## config.mk

```make
export PLATFORM = asap7
export DESIGN_NAME = fetch_queue
export DESIGN_NICKNAME = d
export VERILOG_FILES = /design/src/rtl/fetch_queue.sv
export SDC_FILE = /design/constraint.sdc
export NUM_CORES = 1
export LEC_CHECK = 0
export ABC_AREA = 1
export BUFFER_PORTS_ARGS = -buffer_cell BUFx2_ASAP7_75t_R
export CORE_ASPECT_RATIO = 1.1
export CORE_MARGIN = 3
export CORE_UTILIZATION = 55
export CORNER = BC
export DETAILED_ROUTE_END_ITERATION = 12
export PLACE_DENSITY = 0.86
export SLEW_MARGIN = 10
export SYNTH_ARGS = -nofsm -noshare
export SYNTH_HDL_FRONTEND = slang
export SYNTH_SLANG_ARGS = --single-unit
export TNS_END_PERCENT = 10
```

## constraint.sdc

```tcl
# times in ps, capacitances in fF
create_clock -name clock -period 1090 [get_ports clock]
set_input_delay 163.5 -clock clock [delete_from_list [all_inputs] [get_ports clock]]
set_output_delay 163.5 -clock clock [all_outputs]
set_load 1 [all_outputs]
```

## src/rtl/fetch_queue.sv

```systemverilog
// fetch_queue: PC generator plus DEPTH-entry instruction queue between a 1-cycle imem and decode
module fetch_queue #(
    parameter int ADDR_WIDTH = 32,
    parameter int DATA_WIDTH = 32,
    parameter int DEPTH = 4,
    parameter logic [ADDR_WIDTH-1:0] RESET_PC = '0
) (
    input  logic                         clock,
    input  logic                         reset,
    output logic [ADDR_WIDTH-1:0]        imem_addr,
    output logic                         imem_req,
    input  logic                         imem_ready,
    input  logic [DATA_WIDTH-1:0]        imem_data,
    input  logic                         redirect,
    input  logic [ADDR_WIDTH-1:0]        redirect_pc,
    output logic                         inst_valid,
    output logic [DATA_WIDTH-1:0]        inst,
    output logic [ADDR_WIDTH-1:0]        inst_pc,
    input  logic                         inst_ready,
    output logic [$clog2(DEPTH+1)-1:0]   count
);
    localparam int CW = $clog2(DEPTH+1);
    localparam int SW = CW + 1;
    localparam int PW = $clog2(DEPTH);
    logic [ADDR_WIDTH-1:0] pc, inflight_pc;
    logic inflight, pop, accept, unused;
    logic [PW-1:0] rd_ptr, wr_ptr;
    logic [DATA_WIDTH-1:0] q_inst [DEPTH];
    logic [ADDR_WIDTH-1:0] q_pc [DEPTH];
    assign unused = ^redirect_pc[1:0];
    assign imem_addr = pc;
    assign inst_valid = count != '0;
    assign pop = inst_valid && inst_ready;
    assign inst = inst_valid ? q_inst[rd_ptr] : '0;
    assign inst_pc = inst_valid ? q_pc[rd_ptr] : '0;
    // only request when the response is guaranteed a free slot on arrival
    assign imem_req = !reset && !redirect &&
                      (({1'b0, count} + SW'(inflight) - SW'(pop)) < SW'(DEPTH));
    assign accept = imem_req && imem_ready;
    always_ff @(posedge clock or posedge reset) begin
        if (reset) begin
            pc <= RESET_PC;
            inflight <= 1'b0;
            inflight_pc <= '0;
            count <= '0;
            rd_ptr <= '0;
            wr_ptr <= '0;
            for (int i = 0; i < DEPTH; i++) begin
                q_inst[i] <= '0;
                q_pc[i] <= '0;
            end
        end else if (redirect) begin
            pc <= {redirect_pc[ADDR_WIDTH-1:2], 2'b00};
            inflight <= 1'b0;
            count <= '0;
            rd_ptr <= '0;
            wr_ptr <= '0;
        end else begin
            inflight <= accept;
            if (accept) begin
                pc <= pc + ADDR_WIDTH'(4);
                inflight_pc <= pc;
            end
            if (inflight) begin
                q_inst[wr_ptr] <= imem_data;
                q_pc[wr_ptr] <= inflight_pc;
                wr_ptr <= wr_ptr + PW'(1);
            end
            if (pop)
                rd_ptr <= rd_ptr + PW'(1);
            count <= count + CW'(inflight) - CW'(pop);
        end
    end
endmodule

```

* After elaboration in Yosys (flattened, before gate mapping) *
Cells that the tools add are included.

cells by class
  add/subtract/negate cells = 7
  order comparisons = 4
  muxes and demuxes = 20
  bitwise logic cells = 3
  reduce and logical (&&, ||, !) cells = 13

operators with widths
  operator                                                                      number
  32-bit two-way mux                                                            9
  128-bit bitwise mux                                                           2
  32-bit binary-select mux with 2-bit select                                    2
  32-bit demux with 2-bit select                                                1
  32-bit by 3-bit adder with 32-bit output, second input constant               1
  2-bit two-way mux                                                             4
  3-bit >= comparator, second input constant                                    2
  2-bit NOT with 3-bit output                                                   2
  2-bit nonzero test                                                            3
  1-bit logical AND                                                             5
  2-bit by 1-bit adder with 2-bit output, second input constant                 2
  3-bit by 1-bit adder with 4-bit output                                        1
  4-bit by 3-bit less-than comparator with 1-bit output, second input constant  1
  2-bit AND reduction                                                           2
  4-bit by 1-bit subtractor with 4-bit output                                   1
  3-bit by 1-bit adder with 3-bit output                                        1
  3-bit by 1-bit less-than comparator with 1-bit output, second input constant  1
  3-bit two-way mux                                                             1
  3-bit nonzero test                                                            1
  3-bit by 1-bit subtractor with 3-bit output                                   1
  1-bit logical NOT                                                             2
  1-bit two-way mux                                                             1
  1-bit NOT                                                                     1

storage, ports and cells
  register bits = 328
  bits of input ports = 69
  output and inout bits = 101

* Longest topological paths before layout *
Gate-level depths: netlist of the first run.

  depth in word-level cells = 8
  mapped depth = 15

* Least setup slack after synthesis of the first run *
Ideal clock, no wire load.

  kind = input port to output port
  start point = input inst_ready
  end point = output imem_req
  data arrival time = 312.0 ps
  data required time = 926.5 ps
  setup slack = 614.5 ps
  stages on the path = 9
  path through = OAI21x1 > NOR2x1 > INVx1 > AO21x1 > FAx1 > INVx1 > NOR2x1 > OAI21x1 > NOR2x2

between the ends
  word-level cells in the longest chain between the ends = 4

ends and longest elaborated chain
  item                                                   line  source
  start, declared                                        19    input logic inst_ready,
  1-bit logical AND                                      33    assign pop = inst_valid && inst_ready;
  4-bit by 1-bit subtractor with 4-bit output            38    (({1'b0, count} + SW'(inflight) - SW'(pop)) < SW'(DEPTH));
  4-bit by 3-bit less-than comparator with 1-bit output  38
  1-bit logical AND                                      37    assign imem_req = !reset && !redirect &&
  end, declared                                          11    output logic imem_req,

Every way passes these cells.

* Worst setup path in the final report of the first run *
  start point = register rd_ptr[0]
  end point = output inst[27]

between the ends
  word-level cells in the longest chain between the ends = 5

ends and longest elaborated chain
  item                                                   line  source
  start, declared                                        27    logic [PW-1:0] rd_ptr, wr_ptr;
  start signal, assigned                                 70    rd_ptr <= rd_ptr + PW'(1);
  2-bit NOT with 3-bit output (not written as such)      34    assign inst = inst_valid ? q_inst[rd_ptr] : '0;
  32-bit binary-select mux with 2-bit select             34
  32-bit two-way mux (not written as such) (2 in a row)  34
  32-bit two-way mux                                     34
  end, declared                                          17    output logic [DATA_WIDTH-1:0] inst,

Every way passes these cells. The select of a mux whose other input is x is not followed.

==> run summary, run 1 <==
• **status** finished, final reports clean
• **Layout fillers** 2052
• **Chip Width** 25.8 um
• **clock skew after layout** 7.32 ps
• **area growth from synthesis to final layout** 12.9%
• **total congestion overflow after global routing** 0
• **number of cells produced by synthesis** 1635
• **Core Box Area** 422 um^2
• **final number of hold-violating endpoints** 0
• **Critical Path Sink Type** output pin
• **initial drt markers** 376
• **Max-slew headroom** 0.199
• **source-to-sink clock delay at the later pin of the worst-skew pair** 68 ps
• **# hold bufs at CTS** 0
• **CTS clk-pin slew, worst paths** 14 ps
• **Routed WL per cell** 2.26 um
• **number of global-route vias before repair** 14500
• **antenna viol nets, final** 0
• **area post-placement** 261 um^2
• **Ys Warns** 1
• **post-route cell area** 268 um^2
• **cells resized by post-CTS repair** 0
• **number of buffers inserted during clock tree synthesis** 17
• **CP Class** flip-flop to output pin
• **required time of the worst setup path** 927 ps
• **pins over their slew limit** 0
• **number of clock sinks seen by CTS** 316
• **# nets final** 2096
• **Worst IR Drop VDD** 0.00216 V
• **post-synth cell types** 27
• **slew at the pin with the worst max-slew slack** 256 ps
• **top fanout value on the critical path** 65
• **dpl hpwl** 3.17 mm
• **Fin Setup TNS** 0 ps
• **total via count in the routed design** 16000
• **DRT Wirelength** 4.95 mm
• **total number of placement rows** 79
• **area enclosed by the die boundary** 718 um^2
• **sum of M4 wire segment lengths after detailed routing** 786 um
• **kind of start point of the critical path** flip-flop
• **Hold Path Class** flip-flop to flip-flop
• **detailed-route DRC error count** 0
• **register bit count reported by yosys** 316
• **H-tree depth** 1
• **WHS** 42.3 ps
• **starting utilization of the core area** 0.564
• **ant diodes** 0
• **router iterations before antenna repair** 6
• **final weighted congestion of routability-driven global placement** 0.546
• **Final Cycle Share** 0.482
• **number of port buffers** 163
• **maximum clock insertion buffer count** 3
• **post-route M2 wirelength** 1.64 mm
• **maximum capacitance violations** 0
• **maximum number of pins on one net before global-route repair** 127
• **flip-flop cell with the highest count after synthesis** DFFASRHQNx1_ASAP7_75t_R
• **first-pass GRT wire length** 7.79 mm
• **Die Height** 27.8 um
• **unrepaired setup endpoints after global routing** no
• **Mean Syn Cell Area** 0.145 um^2
• **Peak Freq** 1.90 GHz
• **total power per unit cell area** 6370 nW/um^2
• **CTS Root Cell** BUFx8_ASAP7_75t_R
• **Top-Level Pins** 170
• **fraction of the yosys area taken by sequential cells** 0.504
• **via density per instance** 7.27
• **clock tree from TritonCTS** built
• **amount of wire on M3 after detailed routing** 2.39 mm
• **buffers inserted during post-CTS setup optimization** 0
• **Min Clock Period, post-route** 525 ps
• **share of final-layout standard cells stronger than drive strength 1** 0.167
• **FFs w/ async S/R, synth** 1.00
• **synthesized cell area** 238 um^2
• **overall global routing resource usage** 0.0807
• **Arr. time, crit path** 362 ps
• **final number of setup-violating endpoints** 0
• **cell leakage power** 132 nW
worst max-delay path, cell delays in order (launching register included):
cell and delay (ps):
DFFASRHQNx1_ASAP7_75t_R 48, INVx2_ASAP7_75t_R 67, BUFx3_ASAP7_75t_R 64, AO21x1_ASAP7_75t_R 35
AO21x1_ASAP7_75t_R 18, AOI21x1_ASAP7_75t_R 9, BUFx2_ASAP7_75t_R 18
placed cells by master (no fill, tap or decap), drive strengths merged:
cell type	count
AOI21	87
AO21	469
OAI21	31
CKINVDC	1
TIELO	4
TIEHI	316
OR2	1
AND4	1
FA	1
AND2	25
NOR2	253
AND3	20
XNOR2	1
NAND2	119
INV	92
OA21	65
OR3	1
NAND3	14
BUF	200
DFFASRHQN	316
XOR2	19
cell families after synthesis:
group,synth area share
adder cells (fa/ha/maj),0.000859
XOR/XNOR,0.0135
other,0.000368
buffers and inverters,0.0560
flip-flops,0.504
AND/OR/NAND/NOR,0.167
AO/OA/AOI/OAI,0.258
path summary, 6_finish.rpt:
path                            startpoint  slack [ps]  cells after the start             to
worst min-delay path             wr_ptr[0]          42                      1      wr_ptr[0]
min in group asynchronous            reset         125                      2       count[2]
worst max-delay path             rd_ptr[0]         565                      6       inst[27]
worst max register to register    count[2]         614                     14  imem_addr[27]
worst min register to register   wr_ptr[0]          42                      1      wr_ptr[0]
max in group asynchronous            reset         681                      5       q_pc[28]
cells in the mapped netlist, types with 19 or more instances:
| master | count | share of area |
|---|---|---|
| BUFx2_ASAP7_75t_R | 113 | 0.035 |
| AND3x1_ASAP7_75t_R | 20 | 0.0074 |
| DFFASRHQNx1_ASAP7_75t_R | 316 | 0.50 |
| NAND2x1_ASAP7_75t_R | 113 | 0.042 |
| OAI21x1_ASAP7_75t_R | 31 | 0.015 |
| OA21x2_ASAP7_75t_R | 65 | 0.028 |
| NOR2x1_ASAP7_75t_R | 248 | 0.091 |
| XOR2x2_ASAP7_75t_R | 19 | 0.013 |
| AOI21x1_ASAP7_75t_R | 87 | 0.043 |
| INVx1_ASAP7_75t_R | 82 | 0.015 |
| AND2x2_ASAP7_75t_R | 25 | 0.0092 |
| AO21x1_ASAP7_75t_R | 469 | 0.17 |
routing by layer:
metal / track usage / part of all wire
M5: 0.0145 / 0.027
M2: 0.185 / 0.33
M7: 0 / 0
M3: 0.161 / 0.48
M6: 0 / 0
M4: 0.0335 / 0.16
stage by stage:
stage | utilization | setup WS [ps] | power [mW] | instances
global placement | 0.618 | 533 | 1.40 | 2162
finish | 0.636 | 565 | 1.71 | 2194
global route | 0.636 | 554 | 1.77 | 2194
CTS | 0.635 | 569 | 1.72 | 2192
detailed placement | 0.618 | 528 | 1.41 | 2163
floorplan | - | 322 | 1.23 | 1953
power breakdown:
group	switching (mW)	total, mW	internal [mW]
logic	0.378	0.749	0.371
registers	0.0794	0.646	0.566
clock network	0.152	0.313	0.161
total	0.609	1.71	1.10
state kept, by name (all words and copies together), names as in the netlist:
name / flops
rd_ptr: 2
q_inst: 128
inflight_pc: 30
inflight: 1
q_pc: 120
imem_addr: 30
wr_ptr: 2
count: 3
cell type report:
class                      instances  area [um^2]  area share
clock buffer                      23         6.12      0.0228
timing repair buffer             177         14.0      0.0520
sequential                       316          120       0.447
tie                              320         14.0      0.0522
multi-input combinational       1107          105       0.391
clock inverter                     6        0.787     0.00294
inverter                          87         3.95      0.0147
tap                              158         4.61      0.0172
(Power assumes the default switching activity.)
==> inputs of run 2 (changes only) <==
==> constraint.sdc (replaced) <==
# times in ps, capacitances in fF
create_clock -name clock -period 495 [get_ports clock]
set_input_delay 74.25 -clock clock [delete_from_list [all_inputs] [get_ports clock]]
set_output_delay 74.25 -clock clock [all_outputs]
set_load 1 [all_outputs]
==> run 2 against run 1 <==
  * Worst setup slack lost 470 ps
  * Largest power group unchanged
  * Sequential share of layout area shrank 0.085 points
  * Clock power grew 110%
  * Global-route usage grew 0.10 points
  * Sequential power grew 120%
  * Final cell count grew 0.50%
  * Flip-flop and latch count is the same
==> run summary, run 2 (synthesis gave the netlist of run 1 again) <==
• **area growth from synthesis to final layout** 13.1%, was 12.9%
• **WHS** 17.6 ps, was 42.3 ps
• **initial drt markers** 434, was 376
• **number of global-route vias before repair** 14600, was 14500
• **final number of setup-violating endpoints** 0, unchanged
• **number of flip-flops in the largest register** 128, unchanged
• **number of non-filler instances in the completed layout** 2205, was 2194
• **H-tree depth** 1, unchanged
• **share of final-layout standard cells stronger than drive strength 1** 0.172, was 0.167
• **pins over their slew limit** 0, unchanged
• **CTS Root Cell** BUFx8_ASAP7_75t_R, unchanged
• **cell leakage power** 133 nW, was 132 nW
• **detailed-route DRC error count** 0, unchanged
• **total congestion overflow after global routing** 0, unchanged
• **kind of start point of the critical path** flip-flop, unchanged
• **starting utilization of the core area** 0.564, unchanged
• **Arr. time, crit path** 327 ps, was 362 ps
• **source-to-sink clock delay at the later pin of the worst-skew pair** 66 ps, was 68 ps
• **amount of wire on M3 after detailed routing** 2.41 mm, was 2.39 mm
• **Die Height** 27.8 um, unchanged
• **Min Clock Period, post-route** 401 ps
• **Final Util** 0.637, was 0.636
• **number of buffers inserted during clock tree synthesis** 17, unchanged
• **Fin Setup TNS** 0 ps, unchanged
• **Peak Freq** 2.49 GHz
• **total via count in the routed design** 16000, about the same
• **overall global routing resource usage** 0.0818, was 0.0807
• **CTS clk-pin slew, worst paths** 16 ps, was 14 ps
• **maximum capacitance violations** 0, unchanged
• **Worst IR Drop VDD** 0.00514 V, was 0.00216 V
• **number of port buffers** 163, unchanged
• **# nets final** 2107, was 2096
• **DRT Wirelength** 5.00 mm, was 4.95 mm
• **router iterations before antenna repair** 4, was 6
• **total power per unit cell area** 13800 nW/um^2, was 6370 nW/um^2
• **largest registers in the final layout** q_inst (128), q_pc (120), unchanged
• **area enclosed by the die boundary** 718 um^2, unchanged
• **placed cells** 2176, was 2163
• **Routed WL per cell** 2.27 um, was 2.26 um
• **clock tree from TritonCTS** built, unchanged
• **worst setup margin** 93.9 ps, was 565 ps
• **ant diodes** 0, unchanged
• **buffers inserted during post-CTS setup optimization** 0, unchanged
• **# hold bufs at CTS** 0, unchanged
• **area post-placement** 262 um^2, was 261 um^2
• **via density per instance** 7.27, about the same
• **dpl hpwl** 3.30 mm, was 3.17 mm
• **Top-Level Pins** 170, unchanged
• **Max-slew headroom** 0.128, was 0.199
• **required time of the worst setup path** 421 ps, was 927 ps
• **post-route M2 wirelength** 1.63 mm, was 1.64 mm
• **top library cells by usage in the layout, fill and taps aside** 469 x AO21x1_ASAP7_75t_R, 316 x DFFASRHQNx1_ASAP7_75t_R, 316 x TIEHIx1_ASAP7_75t_R, unchanged
• **CP Class** flip-flop to output pin, unchanged
• **top fanout value on the critical path** 5, was 65
• **Core Box Area** 422 um^2, unchanged
• **PnR Total Power** 3.71 mW, was 1.71 mW
• **number of clock sinks seen by CTS** 316, unchanged
• **clock skew after layout** 6.31 ps, was 7.32 ps
• **status** finished, final reports clean, unchanged
• **cells resized by post-CTS repair** 0, unchanged
• **total number of placement rows** 79, unchanged
• **Critical Path Sink Type** output pin, unchanged
• **maximum number of pins on one net before global-route repair** 127, unchanged
• **slew at the pin with the worst max-slew slack** 279 ps, was 256 ps
• **final number of hold-violating endpoints** 0, unchanged
• **most common library cell in the layout ignoring fill and taps** AO21x1_ASAP7_75t_R, unchanged
• **Hold Path Class** primary input to async pin, was flip-flop to flip-flop
• **Chip Width** 25.8 um, unchanged
• **setup slack after placement** 133 ps, was 528 ps
• **unrepaired setup endpoints after global routing** no, unchanged
• **register name with the most flops** q_inst, unchanged
• **post-route cell area** 269 um^2, was 268 um^2
• **final weighted congestion of routability-driven global placement** 0.537, was 0.546
• **maximum clock insertion buffer count** 3, unchanged
• **sum of M4 wire segment lengths after detailed routing** 828 um, was 786 um
• **first-pass GRT wire length** 7.86 mm, was 7.79 mm
• **Final Cycle Share** 0.810
• **antenna viol nets, final** 0, unchanged
## run 2: cell types whose count changed in the layout (fill, tap and decap cells not counted), moves of 2 or more
cell and delta:
BUFx16f_ASAP7_75t_R -2, BUFx12_ASAP7_75t_R -2, BUFx6f_ASAP7_75t_R +7, BUFx8_ASAP7_75t_R -4
INVx3_ASAP7_75t_R -3, BUFx3_ASAP7_75t_R +7, BUFx2_ASAP7_75t_R +6
## run 2: power breakdown
part | switching (mW) | leakage [nW] | internal [mW]
Sequential | 0.176 | 39.6 | 1.25
Combinational | 0.834 | 87.5 | 0.795
Clock | 0.332 | 5.93 | 0.320
## run 2: cell type report
| cell class | count | area (um^2) |
|---|---|---|
| well taps | 158 | 4.61 |
| clock buffers | 24 | 5.63 |
| fillers | 2061 | 153 |
| multi-input cells | 1107 | 105 |
| repair buffers | 188 | 14.7 |
| clock inverters | 5 | 0.991 |
| tie cells | 320 | 14.0 |
| flip-flops and latches | 316 | 120 |
| inverters | 87 | 3.99 |
## run 2: worst max-delay path, cell delays in order, from the launching register on
cell	delay, ps
DFFASRHQNx1_ASAP7_75t_R	60
NAND2x2_ASAP7_75t_R	21
OAI21x1_ASAP7_75t_R	23
NOR2x1_ASAP7_75t_R	21
INVx1_ASAP7_75t_R	14
AO21x1_ASAP7_75t_R	23
FAx1_ASAP7_75t_R	30
INVx1_ASAP7_75t_R	18
NOR2x1_ASAP7_75t_R	12
OAI21x1_ASAP7_75t_R	11
NOR2x2_ASAP7_75t_R	10
BUFx2_ASAP7_75t_R	15
## run 2: path summary, 6_finish.rpt
check	from	end	slack, ps	cells past startpoint
min	reset	count[2]	18	2
max in group asynchronous	reset	q_inst[70]	339	3
min in group clock	redirect_pc[17]	imem_addr[17]	19	3
max reg2reg	count[2]	imem_addr[28]	132	14
max	count[2]	imem_req	94	11
min reg2reg	wr_ptr[0]	wr_ptr[0]	43	1
## run 2: routing by layer
metal / vias to the layer above / global-route usage
M1: 5871 / -
M2: 8786 / 0.191
M3: 1261 / 0.161
M4: 109 / 0.0329
M5: 4 / 0.0146
M6: 0 / 0
M7: - / 0
==> inputs of run 3 (changes only) <==
--- a/config.mk
+++ b/config.mk
@@ -9,10 +9,10 @@
 export BUFFER_PORTS_ARGS = -buffer_cell BUFx2_ASAP7_75t_R
 export CORE_ASPECT_RATIO = 1.1
 export CORE_MARGIN = 3
-export CORE_UTILIZATION = 55
+export CORE_UTILIZATION = 54
 export CORNER = BC
 export DETAILED_ROUTE_END_ITERATION = 12
-export PLACE_DENSITY = 0.86
+export PLACE_DENSITY = 0.88
 export SLEW_MARGIN = 10
 export SYNTH_ARGS = -nofsm -noshare
 export SYNTH_HDL_FRONTEND = slang
==> constraint.sdc (replaced) <==
# times in ps, capacitances in fF
create_clock -name clock -period 355 [get_ports clock]
set_input_delay 53.25 -clock clock [delete_from_list [all_inputs] [get_ports clock]]
set_output_delay 53.25 -clock clock [all_outputs]
set_load 1 [all_outputs]
==> run 3 against run 2 <==
  * The run now ends with hold timing, setup timing unresolved
  * Die area up 1.4%
  * Final cell count up 1.5%
  * Non-clock buffer count up 33
  * Clock skew up 1.7 ps
  * Critical path type unchanged
  * Critical endpoint is now inst[27]
==> run summary, run 3 (synthesis gave the netlist of run 1 again) <==
• **most common library cell in the layout ignoring fill and taps** AO21x1_ASAP7_75t_R, unchanged
• **crit-path most repeated cell** AO21x1_ASAP7_75t_R
• **Fin Setup TNS** -300 ps, was 0 ps
• **router iterations before antenna repair** 4, unchanged
• **Critical Path Sink Type** output pin, unchanged
• **clock skew after layout** 7.98 ps, was 6.31 ps
• **multi-input logic area** 105 um^2, about the same
• **DRT Wirelength** 5.11 mm, was 5.00 mm
• **slew at the pin with the worst max-slew slack** 304 ps, was 279 ps
• **H-tree depth** 1, unchanged
• **Min Clock Period, post-route** 380 ps
• **detailed-route DRC error count** 0, unchanged
• **WHS** -2.47 ps, was 17.6 ps
• **placed cells** 2194, was 2176
• **maximum clock insertion buffer count** 3, unchanged
• **total congestion overflow after global routing** 0, unchanged
• **Peak Freq** 2.63 GHz
• **CTS Root Cell** BUFx8_ASAP7_75t_R, unchanged
• **gate family responsible for the most delay along the worst path** compound AO/OA/AOI/OAI gates, was simple AND/OR/NAND/NOR gates
• **final number of setup-violating endpoints** 21, was 0
• **kind of start point of the critical path** flip-flop, unchanged
• **ant diodes** 0, unchanged
• **Chip Width** 26.0 um, was 25.8 um
• **Core Box Area** 430 um^2, was 422 um^2
• **number of non-filler instances in the completed layout** 2239, was 2205
• **final weighted congestion of routability-driven global placement** 0.549, was 0.537
• **Arr. time, crit path** 327 ps, about the same
• **Critical Path Slowest Stage Cell** DFFASRHQNx1_ASAP7_75t_R, unchanged
• **dpl hpwl** 3.46 mm, was 3.30 mm
• **Routed WL per cell** 2.28 um, was 2.27 um
• **maximum capacitance violations** 0, unchanged
• **Worst IR Drop VDD** 0.00653 V, was 0.00514 V
• **number of global-route vias before repair** 14900, was 14600
• **clock tree from TritonCTS** built, unchanged
• **area post-placement** 264 um^2, was 262 um^2
• **total number of placement rows** 80, was 79
• **area growth from synthesis to final layout** 14.6%, was 13.1%
• **area enclosed by the die boundary** 728 um^2, was 718 um^2
• **number of clock sinks seen by CTS** 316, unchanged
• **pins over their slew limit** 0, unchanged
• **final number of hold-violating endpoints** 6, was 0
• **first-pass GRT wire length** 7.99 mm, was 7.86 mm
• **Die Height** 28.0 um, was 27.8 um
• **top library cells by usage in the layout, fill and taps aside** 468 x AO21x1_ASAP7_75t_R, 316 x DFFASRHQNx1_ASAP7_75t_R, 316 x TIEHIx1_ASAP7_75t_R, was 469 x AO21x1_ASAP7_75t_R, 316 x DFFASRHQNx1_ASAP7_75t_R, 316 x TIEHIx1_ASAP7_75t_R
• **delay of the slowest critical-path stage** 50 ps, was 60 ps
• **combined buffer and inverter count along the critical path** 2, was 3
• **share of final-layout standard cells stronger than drive strength 1** 0.185, was 0.172
• **number of port buffers** 163, unchanged
• **post-route cell area** 272 um^2, was 269 um^2
• **register name with the most flops** q_inst, unchanged
• **failing checks** hold timing, setup timing
• **cell leakage power** 137 nW, was 133 nW
• **largest registers in the final layout** q_inst (128), q_pc (120), unchanged
• **Layout fillers** 1958, was 2061
• **required time of the worst setup path** 302 ps, was 421 ps
• **Top-Level Pins** 170, unchanged
• **Hold Path Class** primary input to async pin, unchanged
• **maximum number of pins on one net before global-route repair** 129, was 127
• **Final Cycle Share** 1.07
• **status** finished, violations left, was finished, final reports clean
• **via density per instance** 7.26, was 7.27
• **total via count in the routed design** 16300, was 16000
• **Sequential Area** 120 um^2, unchanged
• **overall global routing resource usage** 0.0816, was 0.0818
• **top fanout value on the critical path** 126, was 5
• **number of buffers inserted during clock tree synthesis** 17, unchanged
• **source-to-sink clock delay at the later pin of the worst-skew pair** 68 ps, was 66 ps
• **worst setup margin** -25.5 ps, was 93.9 ps
• **Max-slew headroom** 0.0484, was 0.128
• **startpoint of the worst setup timing path** rd_ptr[0], was count[2]
• **cell chain of the critical path** BUFx8, AO21x1, AO21x1, AOI21x1, BUFx2, was NAND2x2, OAI21x1, NOR2x1, INVx1, AO21x1, FAx1, INVx1, NOR2x1, OAI21x1, NOR2x2, BUFx2
• **CP Class** flip-flop to output pin, unchanged
• **initial drt markers** 470, was 434
• **number of flip-flops in the largest register** 128, unchanged
• **CTS clk-pin slew, worst paths** 15 ps, was 16 ps
• **setup slack after placement** 25.3 ps, was 133 ps
• **total power per unit cell area** 19300 nW/um^2, was 13800 nW/um^2
• **antenna viol nets, final** 0, unchanged
• **# nets final** 2140, was 2107
• **starting utilization of the core area** 0.552, was 0.564
• **worst r2r src** count[2], unchanged
run 3: cell count changes in the layout (fill, tap and decap cells not counted), sizes merged:
cell     delta
BUF        +33
CKINVDC     -1
run 3: layout make-up:
type | instances | area share
Tie cell | 320 | 0.0514
Clock inverter | 4 | 0.00214
Timing Repair Buffer | 221 | 0.0655
Clock buffer | 24 | 0.0234
Multi-Input combinational cell | 1107 | 0.386
Tap cell | 160 | 0.0171
Inverter | 87 | 0.0147
Sequential cell | 316 | 0.440
run 3: worst reg2reg max path, stage by stage (launching register included):
cell and delay (ps):
DFFASRHQNx1_ASAP7_75t_R 50, NAND2x2_ASAP7_75t_R 13, OAI21x1_ASAP7_75t_R 14, BUFx3_ASAP7_75t_R 21
NAND2x2_ASAP7_75t_R 12, AO21x2_ASAP7_75t_R 23, FAx1_ASAP7_75t_R 21, INVx1_ASAP7_75t_R 16
NAND2x1_ASAP7_75t_R 16, AOI21x1_ASAP7_75t_R 15, NAND3x2_ASAP7_75t_R 33, INVx2_ASAP7_75t_R 39
NAND2x1_ASAP7_75t_R 22, NAND3x1_ASAP7_75t_R 9
run 3: layer usage:
| metal | track usage | wire [um] |
|---|---|---|
| M7 | 0 | 0 |
| M6 | 0 | 0 |
| M2 | 0.185 | 1620 |
| M5 | 0.0124 | 110 |
| M3 | 0.165 | 2510 |
| M4 | 0.0353 | 877 |
run 3: path summary, 6_finish.rpt:
path	end	cells past startpoint	slack [ps]
min in group clock	q_inst[16]	2	-0.6
min reg2reg	wr_ptr[0]	1	43
max	inst[27]	5	-25
max reg2reg	imem_addr[5]	13	42
max in group asynchronous	q_inst[15]	3	189
min	count[2]	2	-2
run 3: what timing repair did:
action | CTS | global route
setup buffers | 4 | 0
endpoints found under the hold margin | 9 | 5
endpoints found under the setup margin | 1 | 24
pin swaps | 1 | 2
hold buffers | 9 | 4
resized for setup | 0 | 2
run 3: power by group:
group          total, mW  switching [mW]  internal [mW]
Combinational       2.29            1.18           1.12
Clock              0.967           0.457          0.511
Sequential          1.98           0.241           1.74
Total               5.24            1.88           3.37
run 3: per-stage QoR:
| step | utilization | power, mW |
|---|---|---|
| 2_1_floorplan | - | 3.75 |
| 3_3_place_gp | 0.613 | 4.27 |
| 3_5_place_dp | 0.613 | 4.31 |
| 4_1_cts | 0.632 | 5.28 |
| 5_1_grt | 0.633 | 5.43 |
| 6_report | 0.633 | 5.24 |
